**src/rtl/bcd_timer_pkg.sv**
```systemverilog
// Shared types and helpers for the BCD countdown timer.
// Holds the FSM state encoding, the BCD digit type and the digit clamp.
package bcd_timer_pkg;

  typedef enum logic [1:0] {
    ST_IDLE    = 2'd0,
    ST_RUN     = 2'd1,
    ST_PAUSED  = 2'd2,
    ST_EXPIRED = 2'd3
  } state_t;

  typedef logic [3:0] bcd_digit_t;

  localparam bcd_digit_t BCD_MAX = 4'd9;

  function automatic bcd_digit_t bcd_clamp(input logic [3:0] d);
    return (d > BCD_MAX) ? BCD_MAX : d;
  endfunction

endpackage

```
**src/rtl/bcd_down_timer_if.sv**
```systemverilog
// Control and status bundle between panel logic and the countdown timer.
// Master drives the control strobes; slave (the timer) drives count and status.
interface bcd_down_timer_if #(parameter int DIGITS = 4);
  logic                  load;
  logic [4*DIGITS-1:0]   load_val;
  logic                  start;
  logic                  pause;
  logic                  tick;
  logic [4*DIGITS-1:0]   count;
  logic                  busy;
  logic                  done;
  logic                  zero;

  modport master (
    output load, load_val, start, pause, tick,
    input  count, busy, done, zero
  );

  modport slave (
    input  load, load_val, start, pause, tick,
    output count, busy, done, zero
  );
endinterface

```
**src/rtl/bcd_down_digit.sv**
```systemverilog
// One BCD digit of the down-counter: load, or decrement with 0 -> 9 wrap.
// Latency: digit updates one cycle after load/dec_in; no backpressure, strobes always taken.
module bcd_down_digit
  import bcd_timer_pkg::*;
(
  input  logic       clk,
  input  logic       rst,
  input  logic       load,
  input  bcd_digit_t load_digit,
  input  logic       dec_in,
  output bcd_digit_t digit,
  output logic       is_zero,
  output logic       borrow_out
);

  assign is_zero    = (digit == 4'd0);
  assign borrow_out = dec_in & is_zero;

  always_ff @(posedge clk) begin
    if (rst) begin
      digit <= 4'd0;
    end else if (load) begin
      digit <= load_digit;
    end else if (dec_in) begin
      digit <= is_zero ? BCD_MAX : digit - 4'd1;
    end
  end

endmodule

```
**src/rtl/bcd_down_timer.sv**
```systemverilog
// Multi-digit BCD countdown timer; BCD_DOWN_TIMER_AUTO_RELOAD_EN makes it periodic.
// Latency: count/busy/done update one cycle after the qualifying input; no backpressure.
module bcd_down_timer
  import bcd_timer_pkg::*;
#(
  parameter int DIGITS = 4
) (
  input  logic             clk,
  input  logic             rst,
  bcd_down_timer_if.slave  bus
);

  localparam int W = 4 * DIGITS;

  state_t              state;
  logic                busy_q;
  logic                done_q;
  logic [W-1:0]        preset;
  logic [W-1:0]        count_int;
  logic [W-1:0]        load_clamped;
  logic [W-1:0]        digit_src;
  logic [DIGITS-1:0]   dig_zero;
  logic [DIGITS-1:0]   dec;
  logic                borrow_unused;
  logic                last_step;
  logic                reload;
  logic                dig_load;

  always_comb begin
    load_clamped = '0;
    for (int i = 0; i < DIGITS; i++) begin
      load_clamped[4*i +: 4] = bcd_clamp(bus.load_val[4*i +: 4]);
    end
  end

  // The tick that takes count from 0..01 to 0 ends (or, periodic, restarts) the run.
  assign last_step = (state == ST_RUN) && !bus.load && !bus.pause && bus.tick &&
                     (count_int == W'(1));

`ifdef BCD_DOWN_TIMER_AUTO_RELOAD_EN
  assign reload = last_step && (preset != '0);
`else
  assign reload = 1'b0;
`endif

  assign dig_load  = bus.load | reload;
  assign digit_src = bus.load ? load_clamped : preset;
  assign dec[0]    = (state == ST_RUN) && bus.tick && !bus.load && !bus.pause && !reload;

  for (genvar i = 0; i < DIGITS; i++) begin : g_digit
    if (i < DIGITS - 1) begin : g_mid
      bcd_down_digit u_digit (
        .clk        (clk),
        .rst        (rst),
        .load       (dig_load),
        .load_digit (digit_src[4*i +: 4]),
        .dec_in     (dec[i]),
        .digit      (count_int[4*i +: 4]),
        .is_zero    (dig_zero[i]),
        .borrow_out (dec[i+1])
      );
    end else begin : g_top
      bcd_down_digit u_digit (
        .clk        (clk),
        .rst        (rst),
        .load       (dig_load),
        .load_digit (digit_src[4*i +: 4]),
        .dec_in     (dec[i]),
        .digit      (count_int[4*i +: 4]),
        .is_zero    (dig_zero[i]),
        .borrow_out (borrow_unused)
      );
    end
  end

  always_ff @(posedge clk) begin
    if (rst) begin
      state  <= ST_IDLE;
      busy_q <= 1'b0;
      done_q <= 1'b0;
      preset <= '0;
    end else begin
      done_q <= 1'b0;
      if (bus.load) begin
        preset <= load_clamped;
        state  <= ST_IDLE;
        busy_q <= 1'b0;
      end else begin
        case (state)
          ST_IDLE: begin
            if (bus.start) begin
              if (&dig_zero) begin
                state <= ST_EXPIRED;
              end else begin
                state  <= ST_RUN;
                busy_q <= 1'b1;
              end
            end
          end
          ST_RUN: begin
            if (bus.pause) begin
              state  <= ST_PAUSED;
              busy_q <= 1'b0;
            end else if (last_step) begin
              done_q <= 1'b1;
              if (!reload) begin
                state  <= ST_EXPIRED;
                busy_q <= 1'b0;
              end
            end
          end
          ST_PAUSED: begin
            if (bus.start) begin
              state  <= ST_RUN;
              busy_q <= 1'b1;
            end
          end
          default: ;
        endcase
      end
    end
  end

  assign bus.count = count_int;
  assign bus.busy  = busy_q;
  assign bus.done  = done_q;
  assign bus.zero  = &dig_zero;

endmodule

```
**src/flat_wrapper.sv**
```systemverilog
// flat-port wrapper written by rule: the top's interface ports become plain ports
module bcd_down_timer_flat import bcd_timer_pkg::*;
#(
  parameter int DIGITS = 4
)
  (clk, rst, bus_load, bus_load_val, bus_start, bus_pause, bus_tick, bus_count, bus_busy, bus_done, bus_zero);
  bcd_down_timer_if #(.DIGITS(DIGITS)) bus_i ();
  input  logic clk;
  input  logic rst;
  input wire logic [$bits(bus_i.load)-1:0] bus_load;
  input wire logic [$bits(bus_i.load_val)-1:0] bus_load_val;
  input wire logic [$bits(bus_i.start)-1:0] bus_start;
  input wire logic [$bits(bus_i.pause)-1:0] bus_pause;
  input wire logic [$bits(bus_i.tick)-1:0] bus_tick;
  output wire logic [$bits(bus_i.count)-1:0] bus_count;
  output wire logic [$bits(bus_i.busy)-1:0] bus_busy;
  output wire logic [$bits(bus_i.done)-1:0] bus_done;
  output wire logic [$bits(bus_i.zero)-1:0] bus_zero;
  assign bus_i.load = bus_load;
  assign bus_i.load_val = bus_load_val;
  assign bus_i.start = bus_start;
  assign bus_i.pause = bus_pause;
  assign bus_i.tick = bus_tick;
  assign bus_count = bus_i.count;
  assign bus_busy = bus_i.busy;
  assign bus_done = bus_i.done;
  assign bus_zero = bus_i.zero;
  bcd_down_timer #(.DIGITS(DIGITS)) u_core (.clk(clk), .rst(rst), .bus(bus_i));
endmodule
```
**config.mk**
```make
export PLATFORM = asap7
export DESIGN_NAME = bcd_down_timer_flat
export DESIGN_NICKNAME = d
export VERILOG_FILES = /design/src/rtl/bcd_timer_pkg.sv /design/src/rtl/bcd_down_timer_if.sv /design/src/rtl/bcd_down_digit.sv /design/src/rtl/bcd_down_timer.sv /design/src/flat_wrapper.sv
export SDC_FILE = /design/constraint.sdc
export NUM_CORES = 1
export LEC_CHECK = 0
export ABC_AREA = 1
export BUFFER_PORTS_ARGS = -buffer_cell BUFx2_ASAP7_75t_R
export CORE_MARGIN = 1
export CORE_UTILIZATION = 55
export CORNER = WC
export DETAILED_ROUTE_END_ITERATION = 10
export MAX_ROUTING_LAYER = M5
export PLACE_DENSITY = 0.82
export SKIP_LAST_GASP = 1
export SLEW_MARGIN = 20
export SYNTH_ARGS = -nofsm -noshare
export SYNTH_HDL_FRONTEND = slang
export SYNTH_SLANG_ARGS = --single-unit
```
**constraint.sdc**
```tcl
# times in ps, capacitances in fF
create_clock -name clk -period 530 [get_ports clk]
set_input_delay 132.5 -clock clk [delete_from_list [all_inputs] [get_ports clk]]
set_output_delay 132.5 -clock clk [all_outputs]
set_load 0.5 [all_outputs]
```
**asap7_excerpts/config.mk**
```make
# Some lines of asap7/config.mk
# The design's config.mk overrides what is set with ?=.
export DONT_USE_CELLS          = *x1p*_ASAP7* *xp*_ASAP7*
export DONT_USE_CELLS          += SDF* ICG*
export PLACE_DENSITY ?= 0.60
export MIN_ROUTING_LAYER       ?= M2
export MIN_CLK_ROUTING_LAYER   ?= M4
export MAX_ROUTING_LAYER       ?= M7
```
**asap7_excerpts/tech.lef**
```lef
# Some lines of asap7/lef/asap7_tech_1x_201209.lef
LAYER M2
  TYPE ROUTING ;
  DIRECTION HORIZONTAL ;
  WIDTH 0.018 ;
  PITCH 0.045 0.036 ;
END M2
LAYER M3
  TYPE ROUTING ;
  DIRECTION VERTICAL ;
  PITCH 0.036 ;
  WIDTH 0.018 ;
END M3
LAYER M4
  TYPE ROUTING ;
  DIRECTION HORIZONTAL ;
  PITCH 0.048 ;
  WIDTH 0.024 ;
END M4
LAYER M5
  TYPE ROUTING ;
  DIRECTION VERTICAL ;
  PITCH 0.048 ;
  WIDTH 0.024 ;
END M5
LAYER M6
  TYPE ROUTING ;
  DIRECTION HORIZONTAL ;
  PITCH 0.064 ;
  WIDTH 0.032 ;
END M6
LAYER M7
  TYPE ROUTING ;
  DIRECTION VERTICAL ;
  PITCH 0.064 ;
  WIDTH 0.032 ;
  TYPE ROUTING ;
  DIRECTION VERTICAL ;
END M7
# Some lines of asap7/lef/asap7sc7p5t_28_R_1x_220121a.lef
SITE asap7sc7p5t
  CLASS CORE ;
  SIZE 0.054 BY 0.270 ;
END asap7sc7p5t
```
**asap7_excerpts/setRC.tcl**
```tcl
# Some lines of asap7/setRC.tcl
# Resistance in kohm and capacitance in fF, per um of wire. Final timing uses extracted values instead.
set_layer_rc -layer M2 -resistance 4.62311E-02 -capacitance 1.84542E-01
set_layer_rc -layer M3 -resistance 3.63251E-02 -capacitance 1.53955E-01
set_layer_rc -layer M4 -resistance 2.03083E-02 -capacitance 1.89434E-01
set_layer_rc -layer M5 -resistance 1.93005E-02 -capacitance 1.71593E-01
set_layer_rc -layer M6 -resistance 1.18619E-02 -capacitance 1.76146E-01
set_layer_rc -layer M7 -resistance 1.25311E-02 -capacitance 1.47030E-01
set_wire_rc -signal -resistance 3.23151E-02 -capacitance 1.73323E-01
set_wire_rc -clock -resistance 5.13971E-02 -capacitance 1.44549E-01
```
**asap7_excerpts/cells.lib**
```liberty
/* An excerpt, not the whole library; the values are those that the flow read. Cells: for some kinds
   of gate, the type with the most instances after synthesis of run 1. It also covers part of the
   worst setup path after layout of run 1. Delay tables are given for some arcs of that path, cut to
   the rows and columns near its slews and loads. Units and nominal conditions, the same in each
   file, are given once. Everything else is left out. */
/* asap7/lib/NLDM/asap7sc7p5t_INVBUF_RVT_SS_nldm_220122.lib.gz */
library (asap7sc7p5t_INVBUF_RVT_SS_nldm_211120) {
  delay_model : table_lookup;
  capacitive_load_unit (1,ff);
  leakage_power_unit : "1pW";
  time_unit : "1ps";
  voltage_unit : "1V";
  nom_temperature : 100;
  nom_voltage : 0.63;
  operating_conditions (PVT_0P63V_100C) {
    process : 1;
    temperature : 100;
    voltage : 0.63;
  }
  lu_table_template (delay_template_7x7_x1) {
    variable_1 : input_net_transition;
    variable_2 : total_output_net_capacitance;
  }
  cell (BUFx2_ASAP7_75t_R) {
    area : 0.0729;
    pin (Y) {
      direction : output;
      function : "A";
      timing () {
        related_pin : "A";
        timing_sense : positive_unate;
        timing_type : combinational;
        cell_fall (delay_template_7x7_x1) {
          index_1 ("5, 10, 20");
          index_2 ("1.44, 2.88, 5.76");
          values ( \
            "27.6902, 32.3373, 40.2369", \
            "29.3422, 33.9744, 41.8852", \
            "32.9584, 37.607, 45.5072" \
          );
        }
      }
    }
    pin (A) {
      direction : input;
      capacitance : 0.5065;
    }
  }
  cell (INVx1_ASAP7_75t_R) {
    area : 0.04374;
    leakage_power () {
      value : 707.158;
    }
    pin (Y) {
      direction : output;
      function : "!A";
    }
    pin (A) {
      direction : input;
      capacitance : 0.578766;
    }
  }
}
/* asap7/lib/NLDM/asap7sc7p5t_OA_RVT_SS_nldm_211120.lib.gz */
library (asap7sc7p5t_OA_RVT_SS_nldm_211120) {
  cell (OA21x2_ASAP7_75t_R) {
    area : 0.10206;
    leakage_power () {
      value : 2495.68;
    }
    pin (Y) {
      direction : output;
      function : "(A1 * B) + (A2 * B)";
    }
    pin (A1) {
      direction : input;
      capacitance : 0.513005;
    }
    pin (A2) {
      direction : input;
      capacitance : 0.542924;
    }
    pin (B) {
      direction : input;
      capacitance : 0.531608;
    }
  }
}
/* asap7/lib/NLDM/asap7sc7p5t_SEQ_RVT_SS_nldm_220123.lib */
library (asap7sc7p5t_SEQ_RVT_SS_nldm_220123) {
  lu_table_template (delay_template_7x7) {
    variable_1 : input_net_transition;
    variable_2 : total_output_net_capacitance;
  }
  cell (DFFHQNx1_ASAP7_75t_R) {
    area : 0.2916;
    leakage_power () {
      value : 3148.24;
    }
    pin (QN) {
      direction : output;
      function : "IQN";
      timing () {
        related_pin : "CLK";
        timing_sense : non_unate;
        timing_type : rising_edge;
        cell_fall (delay_template_7x7) {
          index_1 ("40, 80");
          index_2 ("1.44, 2.88, 5.76");
          values ( \
            "89.5065, 102.591, 121.647", \
            "100.137, 113.216, 132.27" \
          );
        }
      }
    }
    pin (CLK) {
      direction : input;
      capacitance : 0.446638;
    }
    pin (D) {
      direction : input;
      capacitance : 0.524726;
    }
    ff (IQN,IQNN) {
      clocked_on : "CLK";
      next_state : "!D";
    }
  }
}
/* asap7/lib/NLDM/asap7sc7p5t_SIMPLE_RVT_SS_nldm_211120.lib.gz */
library (asap7sc7p5t_SIMPLE_RVT_SS_nldm_211120) {
  lu_table_template (delay_template_7x7_x1) {
    variable_1 : input_net_transition;
    variable_2 : total_output_net_capacitance;
  }
  cell (AND2x2_ASAP7_75t_R) {
    area : 0.08748;
    pin (Y) {
      direction : output;
      function : "(A * B)";
      timing () {
        related_pin : "B";
        timing_sense : positive_unate;
        timing_type : combinational;
        cell_fall (delay_template_7x7_x1) {
          index_1 ("10, 20, 40");
          index_2 ("1.44, 2.88");
          values ( \
            "30.1334, 34.8366", \
            "33.7086, 38.4094", \
            "40.9098, 45.5245" \
          );
        }
      }
    }
    pin (A) {
      direction : input;
      capacitance : 0.447496;
    }
    pin (B) {
      direction : input;
      capacitance : 0.490388;
    }
  }
  cell (NAND2x1_ASAP7_75t_R) {
    area : 0.08748;
    leakage_power () {
      value : 1019.9;
    }
    pin (Y) {
      direction : output;
      function : "(!A) + (!B)";
      timing () {
        related_pin : "A";
        timing_sense : negative_unate;
        timing_type : combinational;
        cell_rise (delay_template_7x7_x1) {
          index_1 ("10, 20, 40, 80");
          index_2 ("1.44, 2.88");
          values ( \
            "21.5823, 30.9931", \
            "25.1208, 34.5319", \
            "32.5429, 42.1174", \
            "44.0199, 56.3233" \
          );
        }
      }
    }
    pin (A) {
      direction : input;
      capacitance : 0.924899;
    }
    pin (B) {
      direction : input;
      capacitance : 0.924444;
    }
  }
  cell (NOR2x1_ASAP7_75t_R) {
    area : 0.08748;
    leakage_power () {
      value : 1352.53;
    }
    pin (Y) {
      direction : output;
      function : "(!A * !B)";
      timing () {
        related_pin : "A";
        timing_sense : negative_unate;
        timing_type : combinational;
        cell_fall (delay_template_7x7_x1) {
          index_1 ("40, 80");
          index_2 ("1.44, 2.88");
          values ( \
            "28.3449, 35.9602", \
            "38.8807, 49.1963" \
          );
        }
      }
    }
    pin (A) {
      direction : input;
      capacitance : 0.940205;
    }
    pin (B) {
      direction : input;
      capacitance : 0.955654;
    }
  }
  cell (NOR3x1_ASAP7_75t_R) {
    area : 0.16038;
    pin (Y) {
      direction : output;
      function : "(!A * !B * !C)";
      timing () {
        related_pin : "B";
        timing_sense : negative_unate;
        timing_type : combinational;
        cell_fall (delay_template_7x7_x1) {
          index_1 ("20, 40, 80");
          index_2 ("0.72, 1.44, 2.88");
          values ( \
            "19.6017, 23.2629, 30.4807", \
            "26.3265, 30.6084, 38.2149", \
            "36.0938, 42.0527, 51.9829" \
          );
        }
      }
    }
    pin (A) {
      direction : input;
      capacitance : 1.23665;
    }
    pin (B) {
      direction : input;
      capacitance : 1.19875;
    }
    pin (C) {
      direction : input;
      capacitance : 1.15363;
    }
  }
}
```
# Word level (Yosys, flattened, before mapping)
# Cells that the tools add are included.
[word_totals]
register_bits = 36
latch_bits = 0
ramBits = 0
rom_bits = 0
input_bits = 22
output_inout_bits = 19
wordCells = 81
memories = 0
[op_classes]
addsub = 4
multipliers = 0
n_div = 0
order_cmp = 4
n_eq_ne = 7
shift = 0
muxes = 30
n_bitwise = 4
reduce_logical = 24
[op_table]
columns = ["op", "count"]
rows = [
  ["$mux 4", 16],
  ["$eq 16x1->1 const B", 1],
  ["$gt 4x4->1 const B", 4],
  ["$logic_not 4->1", 4],
  ["$mux 16", 1],
  ["$sub 4x1->4 const B", 4],
  ["$mux 2", 5],
  ["$reduce_and 4->1", 2],
  ["$reduce_bool 2->1", 4],
  ["$logic_and 1x1->1", 7],
  ["$mux 1", 6],
  ["$ne 2x2->1 const B", 3],
  ["$pmux 2 s3", 1],
  ["$reduce_and 5->1", 1],
  ["$reduce_or 4->1", 1],
  ["$and 1x1->1", 3],
  ["$ne 3x2->1 const B", 1],
  ["$pmux 1 s3", 1],
  ["$reduce_bool 3->1", 1],
  ["$eq 2x1->1 const B", 1],
  ["$eq 2x2->1 const B", 1],
  ["$logic_not 1->1", 2],
  ["$logic_not 2->1", 1],
  ["$reduce_or 2->1", 1],
  ["$not 1->1", 1],
]

# Longest topological paths before layout
# Gate-level depths: netlist of run 1.
[depth]
depth_word = 9
depth_mapped = 8
depth_no_buf = 8

# Cells and area by module
# From an unflattened synthesis of run 1, not the netlist that was laid out.
[hier_totals]
hier_cells = 287
area_unflattened_um2 = 36.435
[by_module_without_submodules]
columns = ["mod", "instances", "cells_each", "area_per_inst_um2", "seq_area_each_um2"]
rows = [
  ["bcd_down_digit", 4, 37, 4.826, 1.166],
  ["bcd_down_timer", 1, 139, 17.132, 5.832],
]

# Least setup slack after synthesis of run 1
# OpenSTA, ideal clock, no wires.
[synth_timing]
path_kind = "input to register"
startpoint = "input bus_load"
endpoint = "register u_core.g_digit[2].g_mid.u_digit.digit[3]"
setup_ps = 29.9
arrival_ps = 381.2
required_ps = 500.1
path_slack_ps = 118.9
path_stages = 6
n_path_buf = 1
path_cell_list = "BUFx2 -> INVx2 -> OAI21x1 -> NAND2x2 -> OAI21x1 -> AOI21x1"
[synth_between]
elab_chain_len = 6
word_cells_on_any_way = 8
cone_classes = "mux (2); bitwise (2); reduce/logical (4)"
[synth_rtl]
columns = ["element", "line", "rtl"]
rows = [
  ["from (decl)", "flat_wrapper.sv:10", "input wire logic [$bits(bus_i.load)-1:0] bus_load;"],
  ["$logic_not 1->1", "bcd_down_timer.sv:48", "assign dec[0] = (state == ST_RUN) && bus.tick && !bus.load && !bus.pause && !reload;"],
  ["$logic_and 1x1->1 (2 in series)", "bcd_down_timer.sv:48", ""],
  ["$and 1x1->1 (2 in series)", "bcd_down_digit.sv:17", "assign borrow_out = dec_in & is_zero;"],
  ["$reduce_bool 2->1 (no line)", "--", ""],
  ["to (signal assigned)", "bcd_down_digit.sv:23", "digit <= load_digit;"],
  ["to (signal assigned)", "bcd_down_digit.sv:25", "digit <= is_zero ? BCD_MAX : digit - 4'd1;"],
  ["to (decl)", "bcd_down_digit.sv:11", "output bcd_digit_t digit,"],
]
# Several ways; a longest one is shown, not always the timed one.
# A chain may end at the register's enable or synchronous reset.

# Final worst setup path of run 1
[layout_timing]
startpoint = "register u_core.g_digit[1].g_mid.u_digit.digit[0]"
endpoint = "output bus_zero"
[layout_between]
elab_chain_len = 2
[layout_rtl]
columns = ["element", "line", "rtl"]
rows = [
  ["from (decl)", "bcd_down_digit.sv:11", ""],
  ["from (signal assigned)", "bcd_down_digit.sv:23", ""],
  ["from (signal assigned)", "bcd_down_digit.sv:25", ""],
  ["$logic_not 4->1", "bcd_down_digit.sv:16", "assign is_zero = (digit == 4'd0);"],
  ["$reduce_and 4->1", "bcd_down_timer.sv:127", "assign bus.zero = &dig_zero;"],
  ["to (decl)", "flat_wrapper.sv:18", "output wire logic [$bits(bus_i.zero)-1:0] bus_zero;"],
]
# No other way between the ends.

# Use of the excerpt's cells after synthesis of run 1
[synth_cells_by_type]
columns = ["cell_type", "count", "area_um2"]
rows = [
  ["INVx1", 38, 1.662],
  ["NOR2x1", 24, 2.100],
  ["NAND2x1", 21, 1.837],
  ["DFFHQNx1", 20, 5.832],
  ["OA21x2", 19, 1.939],
  ["AND2x2", 15, 1.312],
  ["BUFx2", 4, 0.292],
  ["NOR3x1", 1, 0.160],
  ["types not in the excerpt (20)", 68, 7.917],
  ["all cells", 210, 23.051],
]

# Worst setup path after layout of run 1, arc by arc
# Extracted parasitics: loads include the wires, and delays are computed at the effective capacitance, not at the whole load.
[layout_path_start]
path_kind = "register to output"
launch_clk_at_ps = 72.7
[layout_path_arcs]
columns = ["cell_type", "arc", "edges", "input_wire_delay_ps", "input_slew_ps", "fanout", "load_fF", "arc_delay_ps"]
rows = [
  ["DFFHQNx1", "CLK->QN", "rise->fall", 0.0, 62.7, 2, 2.00, 100.4],
  ["NAND2x1", "A->Y", "fall->rise", 0.3, 47.0, 3, 2.36, 40.9],
  ["NOR2x1", "A->Y", "rise->fall", 0.2, 49.7, 2, 1.57, 31.6],
  ["NAND2x1", "A->Y", "fall->rise", 0.1, 31.1, 2, 2.28, 34.6],
  ["NOR3x1", "B->Y", "rise->fall", 0.4, 48.9, 3, 1.90, 35.7],
  ["AND2x2", "B->Y", "fall->fall", 0.1, 35.7, 1, 0.66, 36.8],
  ["BUFx2", "A->Y", "fall->fall", 0.1, 12.3, 1, 0.64, 27.6],
]
[layout_path_end]
arrival_ps = 381.8
required_ps = 397.5
path_slack_ps = 15.7

==> results of run 1 <==
[flip-flops by register name, summed over array words and instances, names as in the netlist]
name	cells
u_core.g_digit.g_top.u_digit.digit	4
u_core.bus.done	1
u_core.bus.busy	1
u_core.state	2
u_core.g_digit.g_mid.u_digit.digit	12
[cell usage after synthesis, drive strengths merged, types with 3 or more instances]
cell | count | area share
AND2 | 15 | 0.057
AND3 | 3 | 0.011
AND4 | 3 | 0.013
AO21 | 8 | 0.030
AOI21 | 16 | 0.081
BUF | 5 | 0.016
DFFHQN | 20 | 0.25
INV | 41 | 0.080
NAND2 | 22 | 0.086
NAND3 | 4 | 0.039
NOR2 | 25 | 0.097
OA21 | 19 | 0.084
OAI21 | 12 | 0.061
OR3 | 6 | 0.023
[metrics by stage]
step | TNS (ps) | std cells | setup WS, ps | utilization
2_1_floorplan | 0 | 210 | 119 | -
3_3_place_gp | 0 | 292 | 67.0 | 0.677
3_5_place_dp | 0 | 292 | 65.6 | 0.677
4_1_cts | 0 | 301 | 2.01 | 0.694
5_1_grt | -1.92 | 306 | -1.92 | 0.703
6_report | 0 | 306 | 15.7 | 0.703
[critical path, delay by kind of cell (launching register included)]
| family | cells | cell delay [ps] |
|---|---|---|
| simple gates | 5 | 180 |
| buf+inv | 1 | 28 |
| flops | 1 | 100 |
[path summary, 6_finish.rpt]
check        slack [ps]                                  endpoint  cells after the start                                startpoint
min                  78                           u_core.bus.busy                      1                           u_core.bus.busy
min reg2reg          78                           u_core.bus.busy                      1                           u_core.bus.busy
max reg2reg          95  u_core.g_digit[2].g_mid.u_digit.digit[2]                      7                           u_core.state[1]
max                  16                                  bus_zero                      6  u_core.g_digit[1].g_mid.u_digit.digit[0]
[layout by cell type (no fill, tap or decap), drive strengths merged, types with 2 or more instances in the layout]
| cell type | count |
|---|---|
| AND2 | 15 |
| AND3 | 3 |
| AND4 | 3 |
| AO21 | 8 |
| AO221 | 2 |
| AOI21 | 16 |
| BUF | 54 |
| DFFHQN | 20 |
| INV | 42 |
| NAND2 | 22 |
| NAND3 | 4 |
| NOR2 | 25 |
| OA21 | 19 |
| OA211 | 2 |
| OAI21 | 12 |
| OR3 | 6 |
| XNOR2 | 2 |
[kinds of logic (layout without fill, tap and decap cells)]
kind of cell,after synthesis,after routing,synth area share
buffers and inverters,46,96,0.0968
flip-flops,20,20,0.253
XOR/XNOR,3,3,0.0209
AND/OR/NAND/NOR,80,80,0.339
AO/OA/AOI/OAI,61,61,0.290
[layout make-up]
type	count	area [um2]	share of cell area
multi-input combinational	144	15.0	0.534
sequential	20	5.83	0.208
timing repair buffer	51	3.73	0.133
inverter	41	1.87	0.0665
tap	46	1.34	0.0478
clock buffer	3	0.219	0.00780
clock inverter	1	0.0729	0.00260
[power breakdown]
group | internal, mW | switching [mW]
logic | 0.0211 | 0.0230
registers | 0.0388 | 0.00291
clock network | 0.00524 | 0.0118
[per-layer routing]
metal	global-route usage	part of all wire	up-vias
M1	-	-	773
M2	0.164	0.37	966
M3	0.172	0.49	103
M4	0.0274	0.083	25
M5	0.0275	0.053	0
M6	-	0	0
M7	-	0	-
[what timing repair did]
item	in CTS	in global routing
endpoints found under the setup margin	1	1
setup buffers	5	5
hold endpoints to repair	0	0
pin swaps	0	3
hold buffers	0	0
gates resized for setup	1	0
==> results.md, run 1 <==
- The number of global-route vias before repair is roughly 1,800.
- The path class of the lowest-slack min-delay path is reg2reg.
- CTS built an H-tree with a depth of 1.
- The critical path goes through NAND2x1 -> NOR2x1 -> NAND2x1 -> NOR3x1 -> AND2x2 -> BUFx2.
- Dividing the final minimum period by the clock period gives 0.970.
- Summed over all nets, wire length on M3 after detailed routing comes to approximately 210 um.
- The count of unique library cells instantiated by Yosys is 28.
- The relative slew slack is 0.507.
- For this run, the slowest stage of the critical path takes ~100 ps.
- Entering global routing, the biggest net connects 19 pins.
- The maximum vdd drop is between 1500 and 2000 uV.
- In this run the static leakage power is 320 nW.
- The count of clock tree sinks is 20.
- In this run the tool buffered the top-level ports with 40 buffer cells.
- The most common cell type on the critical path is NAND2x1.
- After detailed routing, the number of remaining DRC violations is 0.
- The average instance in the mapped netlist occupies 0.110 um2.
- The run finished with clean final reports.
- The maximum clock insertion buffer count is 2.
- The synthesized netlist net count is between 200 and 250.
- 0 antenna diodes ended up in the layout.
- The first global-routing pass estimated between 700 and 800 um of wire.
- The worst setup path is launched from a register.
- The number of nets with antenna violations after routing is 0.
- The smallest clock period supported by the final layout is computed as 514 ps.
- The die span in x is roughly 8.5 um.
- The number of max-capacitance violations reported is 0.
- Measured along the y axis, the die boundary spans ~8.5 um.
- The latest clock arrival within the worst-skew pair is about 73 ps.
- In the final design database the tool counted about 280 nets.
- After floorplanning, the core was sized to cover roughly 40 um2.
- Timing would allow up to about 1900 MHz.
- The commonest register cell after synthesis is DFFHQNx1.
- The CTS tree is done.
- Dividing the detail-routed via count by the number of cells gives between 6 and 7.
- Summed over all layers, the routed wires come to between 400 and 500 um.
- The detailed router placed between 1,500 and 2,000 vias in this run.
- In the global route stage, overall resource usage came out at 0.105.
- For this design the ratio of total power to cell area is approximately 3700 nW/um2.
- The floorplan step defined a die boundary enclosing roughly 72 um2.
- The wire-length estimate of the detail-placed layout is ~340 um.
- Wire segments on M4 add up to approximately 36 um in the final route.
- The fraction of registers with async set/reset is 0.
- The count of filler cells inserted in the layout is approximately 240.
- The wire length on M2 is approximately 160 um.
- The largest fanout of any net on the critical path is 3.
- STA puts the critical path data required time at 398 ps.
- For this block, the initial DRC count from the detailed router was 15.
- The slew at the pin closest to its max-slew limit is 158 ps.
- The clock-pin slew of the registers on the worst-case setup and hold paths is roughly 63 ps.
- The first-pass iteration count of the detailed router is 2.
- The cell area that synthesis handed to floorplanning was 23.1 um2.
- After detailed placement, the total cell area comes to approximately 27 um2.
- The critical path class is reg2out.
- Final hold analysis gives a worst-case slack of 78.0 ps.
- During I/O placement, the number of pins put on the boundary was 41.
- Of the cells placed in the final design, the portion with a size suffix greater than 1 is 0.396.
- The post-detailed-route wirelength per cell is between 1 and 1.5 um.
- The overall overflow remaining after global route is 0.
- The effective utilization at floorplan is 0.578.
- The final count of hold timing violations is 0.
- The post-synthesis to final-layout area growth is 21.7%.
- The share of the Yosys chip area taken by registers is 0.253.
- For this run, the number of Yosys warnings is 1.
- After synthesis the netlist holds a flip-flop and latch count of 20.
- The floorplan has 23 rows.
- The final number of max-transition violations came to 0.
- The slowest stage of the critical path is the DFFHQNx1 cell.
- The synthesized instance count is 210.
- STA classifies the critical path endpoint as an output port.
- The sum of internal, switching and leakage power is about 0.10 mW.
- The final-report setup violation count is 0.
- The clock arrives with roughly 9.5 ps of skew.
- The tree is rooted in a BUFx2.
- The arrival time reported for the critical path endpoint is approximately 380 ps.
- The clock buffer count from CTS is 3.
- The finished cells cover between 20 and 30 um2.
- The congestion estimate from routability-driven global placement came to between 0.5 and 0.6.
No activity file was read; power rests on OpenSTA's default activity.
==> inputs of run 2 (changes only) <==
ABC_AREA = unset   (was 1)
CORE_UTILIZATION = 54   (was 55)
PLACE_DENSITY = 0.81   (was 0.82)
==> results.md, run 2 <==
- The violation count after the first detailed-route iteration is 51.
- The library cell with the largest summed area after synthesis is DFFHQNx1.
- Detailed placement finished with a half-perimeter wire length of around 330 um.
- The switching part of the total is 0.304.
- For the worst setup path, the data arrival time is around 390 ps.
- The fraction of registers with async set/reset is 0.
- The design draws about 0.082 mW.
- From bottom edge to top edge, the die measures 8.25 um.
- The cell with the most instances after synthesis is INVx1.
- The share of synthesized area in the top cell type comes to 0.276.
- The upper clock frequency limit is between 1500 and 2000 MHz.
- Together, buffers and inverters on the worst path number 1.
- The tightest min-delay check is of the in2reg type.
- Of the synthesized area, sequential elements account for 0.276.
- Pin placement for this block handled 41 I/O pins.
- The overall overflow remaining after global route is 0.
- The global-route wire length before repair is between 700 and 800 um.
- The combinational share of power is 0.328.
- The die span in x is 8.25 um.
- The internal power component is 0.0570 mW.
- In this run, synthesis produced a sequential element count of 20.
- Setup repair after global routing left no endpoint under its margin.
- The critical path is of the reg2out type.
- The critical path goes through AND4x2 -> AND3x2 -> AND4x2 -> BUFx2.
- In the synthesized netlist, the number of instances is 180.
- The final period utilization is 0.979.
- The slowest cell on the critical path is DFFHQNx1.
- The routed wire length is 416 um.
- Clock tree synthesis found a total of 20 sinks.
- In this run the power spent charging and discharging nets is between 0.02 and 0.025 mW.
- Across the run, the number of max-cap violations was 0.
- The effective utilization at floorplan is 0.573.
- The synthesized netlist net count is ~200.
- The post-synthesis to final-layout area growth is 16.4%.
- In the global route stage, overall resource usage came out at 0.102.
- The clock-pin slew of the registers on the worst-case setup and hold paths is about 52 ps.
- Of the total power, the clock network draws 0.184.
- The worst setup path is launched from a register.
- The most numerous cell type found on the critical path is AND4x2.
- The via count is roughly 1,700.
- The count of filler cells inserted in the layout is just under 200.
- Summed over all cells, the static leakage comes to roughly 300 nW.
- The kind of cell with the highest combined delay along the critical path is simple AND/OR/NAND/NOR gates.
- The minimum hold slack is 89.1 ps.
- Power spread over the standard cell area amounts to between 3000 and 4000 nW/um2.
- In this run, CTS created clock tree buffers numbering 3.
- The number of cells in the finished layout apart from fillers is between 200 and 300.
- Across the routed clock network, the largest skew measured is ~5.3 ps.
- In the final layout, the registers with the most flip-flops are u_core.g_digit.g_mid.u_digit.digit (12), u_core.g_digit.g_top.u_digit.digit (4), u_core.state (2).
- The count of unique library cells instantiated by Yosys is 33.
- The final number of max-transition violations is 0.
- The count of placed standard cells including taps is roughly 250.
- The worst-case IR drop observed on VDD is 1080 uV.
- Entering global routing, the biggest net connects 31 pins.
- The first-pass iteration count of the detailed router is 2.
- u_core.g_digit.g_mid.u_digit.digit holds more flip-flops than any other register.
- After detailed routing, the number of remaining DRC violations is 0.
- The final-report setup violation count is 0.
- In the final layout, the share of cells above drive strength 1 is 0.479.
- The flow ran to the end, and the final reports show no timing, DRC or antenna violations.
- At the worst endpoint, the required time is roughly 400 ps.
- The flip-flop count of the largest register after layout is 12.
- The via-per-instance ratio is 6.55.
- The largest single stage delay on the critical path is roughly 100 ps.
- CTS built an H-tree with a depth of 1.
- The number of warning messages in the yosys log is 1.
- The slew at the pin closest to its max-slew limit is around 150 ps.
- The pre-CTS setup slack is between 70 and 80 ps.
- The minimum clock period after layout is 519 ps.
- The CTS tree is done.
- The post-detailed-route wirelength per cell is between 1.5 and 2 um.
- The netlist area before placement is 21.1 um2.
- The finished cells cover 24.6 um2.
- The final count of hold timing violations is 0.
- The congestion estimate from routability-driven global placement came to 0.558.
- The placeable core region is ~37 um2.
- The commonest register cell after synthesis is DFFHQNx1.
- Row generation in the floorplan step produced 22 rows.
- The average size of a mapped cell is between 0.1 and 0.15 um2.
- In the synthesized netlist, the cells that appear most often are 27 x INVx1, 20 x DFFHQNx1, 19 x OA21x2.
- In this run the tightest slew margin relative to its limit is 0.532.
- The commonest non-fill, non-tap cell in the layout is BUFx2.
- In this run the tool buffered the top-level ports with 40 buffer cells.
- The maximum clock insertion buffer count is 2.
- The share of power burned in registers is 0.489.
- The core occupancy in the finished layout is 0.666.
- The antenna diode count is 0.
- The largest fanout of any net on the critical path is 5.
- The number of global-route vias before repair is between 1,500 and 2,000.
- Once placement finished, the instance area stood at approximately 24 um2.
- STA classifies the critical path endpoint as an output port.
- The latest clock arrival within the worst-skew pair is between 60 and 70 ps.
- The area enclosed by the die boundary is roughly 70 um2.
- The number of nets with antenna violations after routing is 0.
- After the last flow step, the layout net total stands at 239.
- The clock tree root driver cell is BUFx2.
- Once routing completed, OpenROAD measured the worst setup slack at 11.0 ps.
- Yosys attributes the largest share of cell area to DFFHQNx1 28%, OA21x2 9.2%, INVx1 5.6%.
- The final sum of negative setup slack is 0 ps.
- In the layout the commonest cells are 49 x BUFx2, 27 x INVx1, 20 x DFFHQNx1, 19 x OA21x2, 12 x AO21x1.
[run 2: kinds of logic (layout without fill, tap and decap cells)]
group                  count (synthesis)  after routing  share of synthesized area
AND/OR/NAND/NOR                       57             57                      0.271
AO/OA/AOI/OAI                         56             56                      0.292
buffers and inverters                 43             78                      0.130
flip-flops                            20             20                      0.276
XOR/XNOR                               4              4                     0.0311
[run 2: worst paths after layout]
kind | to | start | cells after the start | slack [ps]
setup / recovery | bus_zero | u_core.g_digit[1].g_mid.u_digit.digit[2] | 4 | 11
hold / removal | u_core.g_digit[2].g_mid.u_digit.digit[2] | rst | 2 | 89
setup reg to reg | u_core.g_digit[3].g_top.u_digit.digit[0] | u_core.g_digit[0].g_mid.u_digit.digit[0] | 5 | 108
hold reg to reg | u_core.g_digit[2].g_mid.u_digit.digit[2] | u_core.g_digit[2].g_mid.u_digit.digit[2] | 2 | 116
[run 2: power by group through the flow]
stage	Clock (mW)	Combinational [mW]	Sequential [mW]
3_3_place_gp	0	0.0258	0.0419
2_1_floorplan	0	0.0219	0.0416
5_1_grt	0.0162	0.0283	0.0404
6_report	0.0151	0.0270	0.0402
3_5_place_dp	0	0.0261	0.0420
4_1_cts	0.0154	0.0267	0.0402
[run 2: what timing repair did]
item / 4_1_cts / 5_1_grt
setup buffers: 2 / 2
resized for setup: 0 / 1
endpoints found under the setup margin: 1 / 1
hold buffers: 0 / 0
[run 2: per-layer routing]
metal,GRT usage,up-vias,part of all wire,wire [um]
M7,-,-,0,0
M6,-,0,0,0
M5,0.0258,0,0.038,16
M4,0.0233,25,0.082,34
M3,0.165,99,0.52,215
M2,0.166,880,0.36,150
M1,-,693,-,-
[run 2: layout make-up]
class / count / area (um2) / area share
Clock buffer: 3 / 0.219 / 0.00890
Inverter: 28 / 1.24 / 0.0504
Multi-Input combinational cell: 117 / 12.6 / 0.511
Sequential cell: 20 / 5.83 / 0.237
Tap cell: 44 / 1.28 / 0.0522
Timing Repair Buffer: 47 / 3.44 / 0.140
==> inputs of run 3 (changes only) <==
MAX_ROUTING_LAYER = unset   (was M5)
==> results.md, run 3 (synthesis results as in run 2) <==
- The flow ran to the end, and the final reports show no timing, DRC or antenna violations.
- For the pin with the worst max-slew slack, the measured transition is ~140 ps.
- The tightest min-delay check is of the in2reg type.
- The post-detailed-route wirelength per cell is around 1.6 um.
- The final count of hold timing violations is 0.
- After clock tree synthesis, the clock-pin slew on the worst setup and hold paths is around 53 ps.
- Overall power consumption after layout is estimated at between 0.08 and 0.09 mW.
- TritonCTS built the clock tree.
- Setup repair after global routing left no endpoint under its margin.
- The count of filler cells inserted in the layout is roughly 210.
- The final-report setup violation count is 0.
- The number of hold buffers added after CTS is 0.
- The library cells used most frequently in the layout, excluding fill and tap cells, are 49 x BUFx2, 27 x INVx1, 20 x DFFHQNx1, 19 x OA21x2, 12 x AO21x1.
- The library cell used most frequently in the layout, excluding fill and tap cells, is BUFx2.
- Routability-driven placement finished with a final weighted congestion of around 0.50.
- The detailed router placed 1,666 vias in this run.
- The count of clock tree sinks is 20.
- The post-synthesis to final-layout area growth is 16.4%.
- The final sum of negative setup slack is 0 ps.
- Entering global routing, the biggest net connects 31 pins.
- The count of input and output buffers is 40.
- After layout, the worst setup slack is 10.2 ps.
- In the routed design, unresolved DRC markers number 0.
- The initial utilization of the core area, before any placement, comes to 0.573.
- The largest fanout of any net on the critical path is 5.
- The register with the most flip-flops in the layout has 12 of them.
- For this run, the total global-route usage over all layers was measured as 0.0791.
- For this design the static power due to leakage is 298 nW.
- Timing analysis after detailed placement gives a worst setup slack of around 75 ps.
- The via-per-instance ratio is between 6 and 7.
- The minimum clock period after layout is about 520 ps.
- The sort of element at the start of the critical path is a register.
- In the final layout, the registers with the most flip-flops are u_core.g_digit.g_mid.u_digit.digit (12), u_core.g_digit.g_top.u_digit.digit (4), u_core.state (2).
- The placeable core region is ~37 um2.
- The number of global-route vias before repair is about 1,700.
- In this run the vertical extent of the chip is around 8.3 um.
- Across the routed clock network, the largest skew measured is between 6 and 7 ps.
- The clock tree root driver cell is BUFx2.
- The latest clock arrival within the worst-skew pair is 68 ps.
- The overall overflow remaining after global route is 0.
- The core occupancy in the finished layout is 0.666.
- The critical path is of the reg2out type.
- The share of layout cells above drive strength 1 is 0.479.
- Data arrives at the worst endpoint at approximately 390 ps.
- The first routing iteration left 7 violations.
- In this run the remaining antenna-violating nets after routing total 0.
- The clock buffer count from CTS is 3.
- The total I/O pin count is 41.
- The final number of max-transition violations was 0.
- The pre-antenna-repair detailed-routing pass consisted of 3 iterations.
- The areal power density over the cells is 3350 nW/um2.
- VDD sags by at most approximately 1300 uV.
- Dividing the final minimum period by the clock period gives 0.981.
- Headroom to the max-slew limit came out at 0.563.
- Derived from the worst setup path, the maximum achievable clock frequency is between 1500 and 2000 MHz.
- Ranked by flip-flop count, first place goes to u_core.g_digit.g_mid.u_digit.digit.
- At the end of the flow, the number of nets in the layout was approximately 240.
- The floorplan step set the die width to 8.25 um.
- The final standard cell area without fillers is between 20 and 25 um2.
- Summed over all layers, the routed wires come to roughly 420 um.
- Once placement finished, the instance area stood at around 24 um2.
- The die covers 68.1 um2.
- The number of antenna diodes in the final layout is 0.
- The floorplan has 22 rows.
- Across the run, the number of max-cap violations was 0.
- The depth of the CTS H-tree is 1.
- The type of destination of the critical path is an output port.
- Data on the critical path is required at its endpoint by between 300 and 400 ps.
- The first global-routing pass estimated about 700 um of wire.
- The clock passes through at most 2 buffers.
- Once detailed placement completed, the half-perimeter wirelength came to between 300 and 400 um.
run 3: cell counts in the layout (fill, tap and decap cells not counted):
No cell type changed its count.
run 3: worst max-delay path: stages (launching register included):
cell and delay, ps:
DFFHQNx1 107, AND4x2 65, AND3x2 56, AND4x2 60
BUFx2 31
run 3: power breakdown:
group	internal [mW]	leakage [nW]	total (mW)	switching (mW)
clock	0.00460	2.83	0.0151	0.0105
combinational	0.0149	241	0.0270	0.0119
sequential	0.0375	54.3	0.0402	0.00267
total	0.0570	298	0.0823	0.0250
run 3: layout make-up:
| type | count | area [um2] | area share |
|---|---|---|---|
| clock buffers | 3 | 0.219 | 0.00890 |
| flip-flops and latches | 20 | 5.83 | 0.237 |
| multi-input cells | 117 | 12.6 | 0.511 |
| repair buffers | 47 | 3.44 | 0.140 |
| inverters | 28 | 1.24 | 0.0504 |
| well taps | 44 | 1.28 | 0.0522 |
run 3: timing repair:
action	CTS	global route
resized for setup	0	1
setup buffers	2	2
pin swaps	0	0
hold endpoints to repair	0	0
endpoints found under the setup margin	1	1
run 3: stage by stage:
step / std cells / hold WS [ps]
6_report: 259 / 90.1
5_1_grt: 259 / 88.5
2_1_floorplan: 180 / 111
4_1_cts: 257 / 89.4
3_5_place_dp: 252 / 118
3_3_place_gp: 252 / 116
run 3: final timing paths:
kind,start,to,slack (ps),depth (start not counted)
max,u_core.g_digit[1].g_mid.u_digit.digit[2],bus_zero,10,4
max reg2reg,u_core.g_digit[0].g_mid.u_digit.digit[0],u_core.g_digit[3].g_top.u_digit.digit[0],109,5
min reg2reg,u_core.g_digit[2].g_mid.u_digit.digit[2],u_core.g_digit[2].g_mid.u_digit.digit[2],117,2
min,rst,u_core.g_digit[1].g_mid.u_digit.digit[2],90,2
run 3: per-layer routing:
layer	vias to the layer above	track usage	wire length (um)
M1	692	-	-
M2	841	0.163	150
M3	102	0.165	210
M4	31	0.0221	35
M5	0	0.0335	22
M6	0	0	0
M7	-	0	0
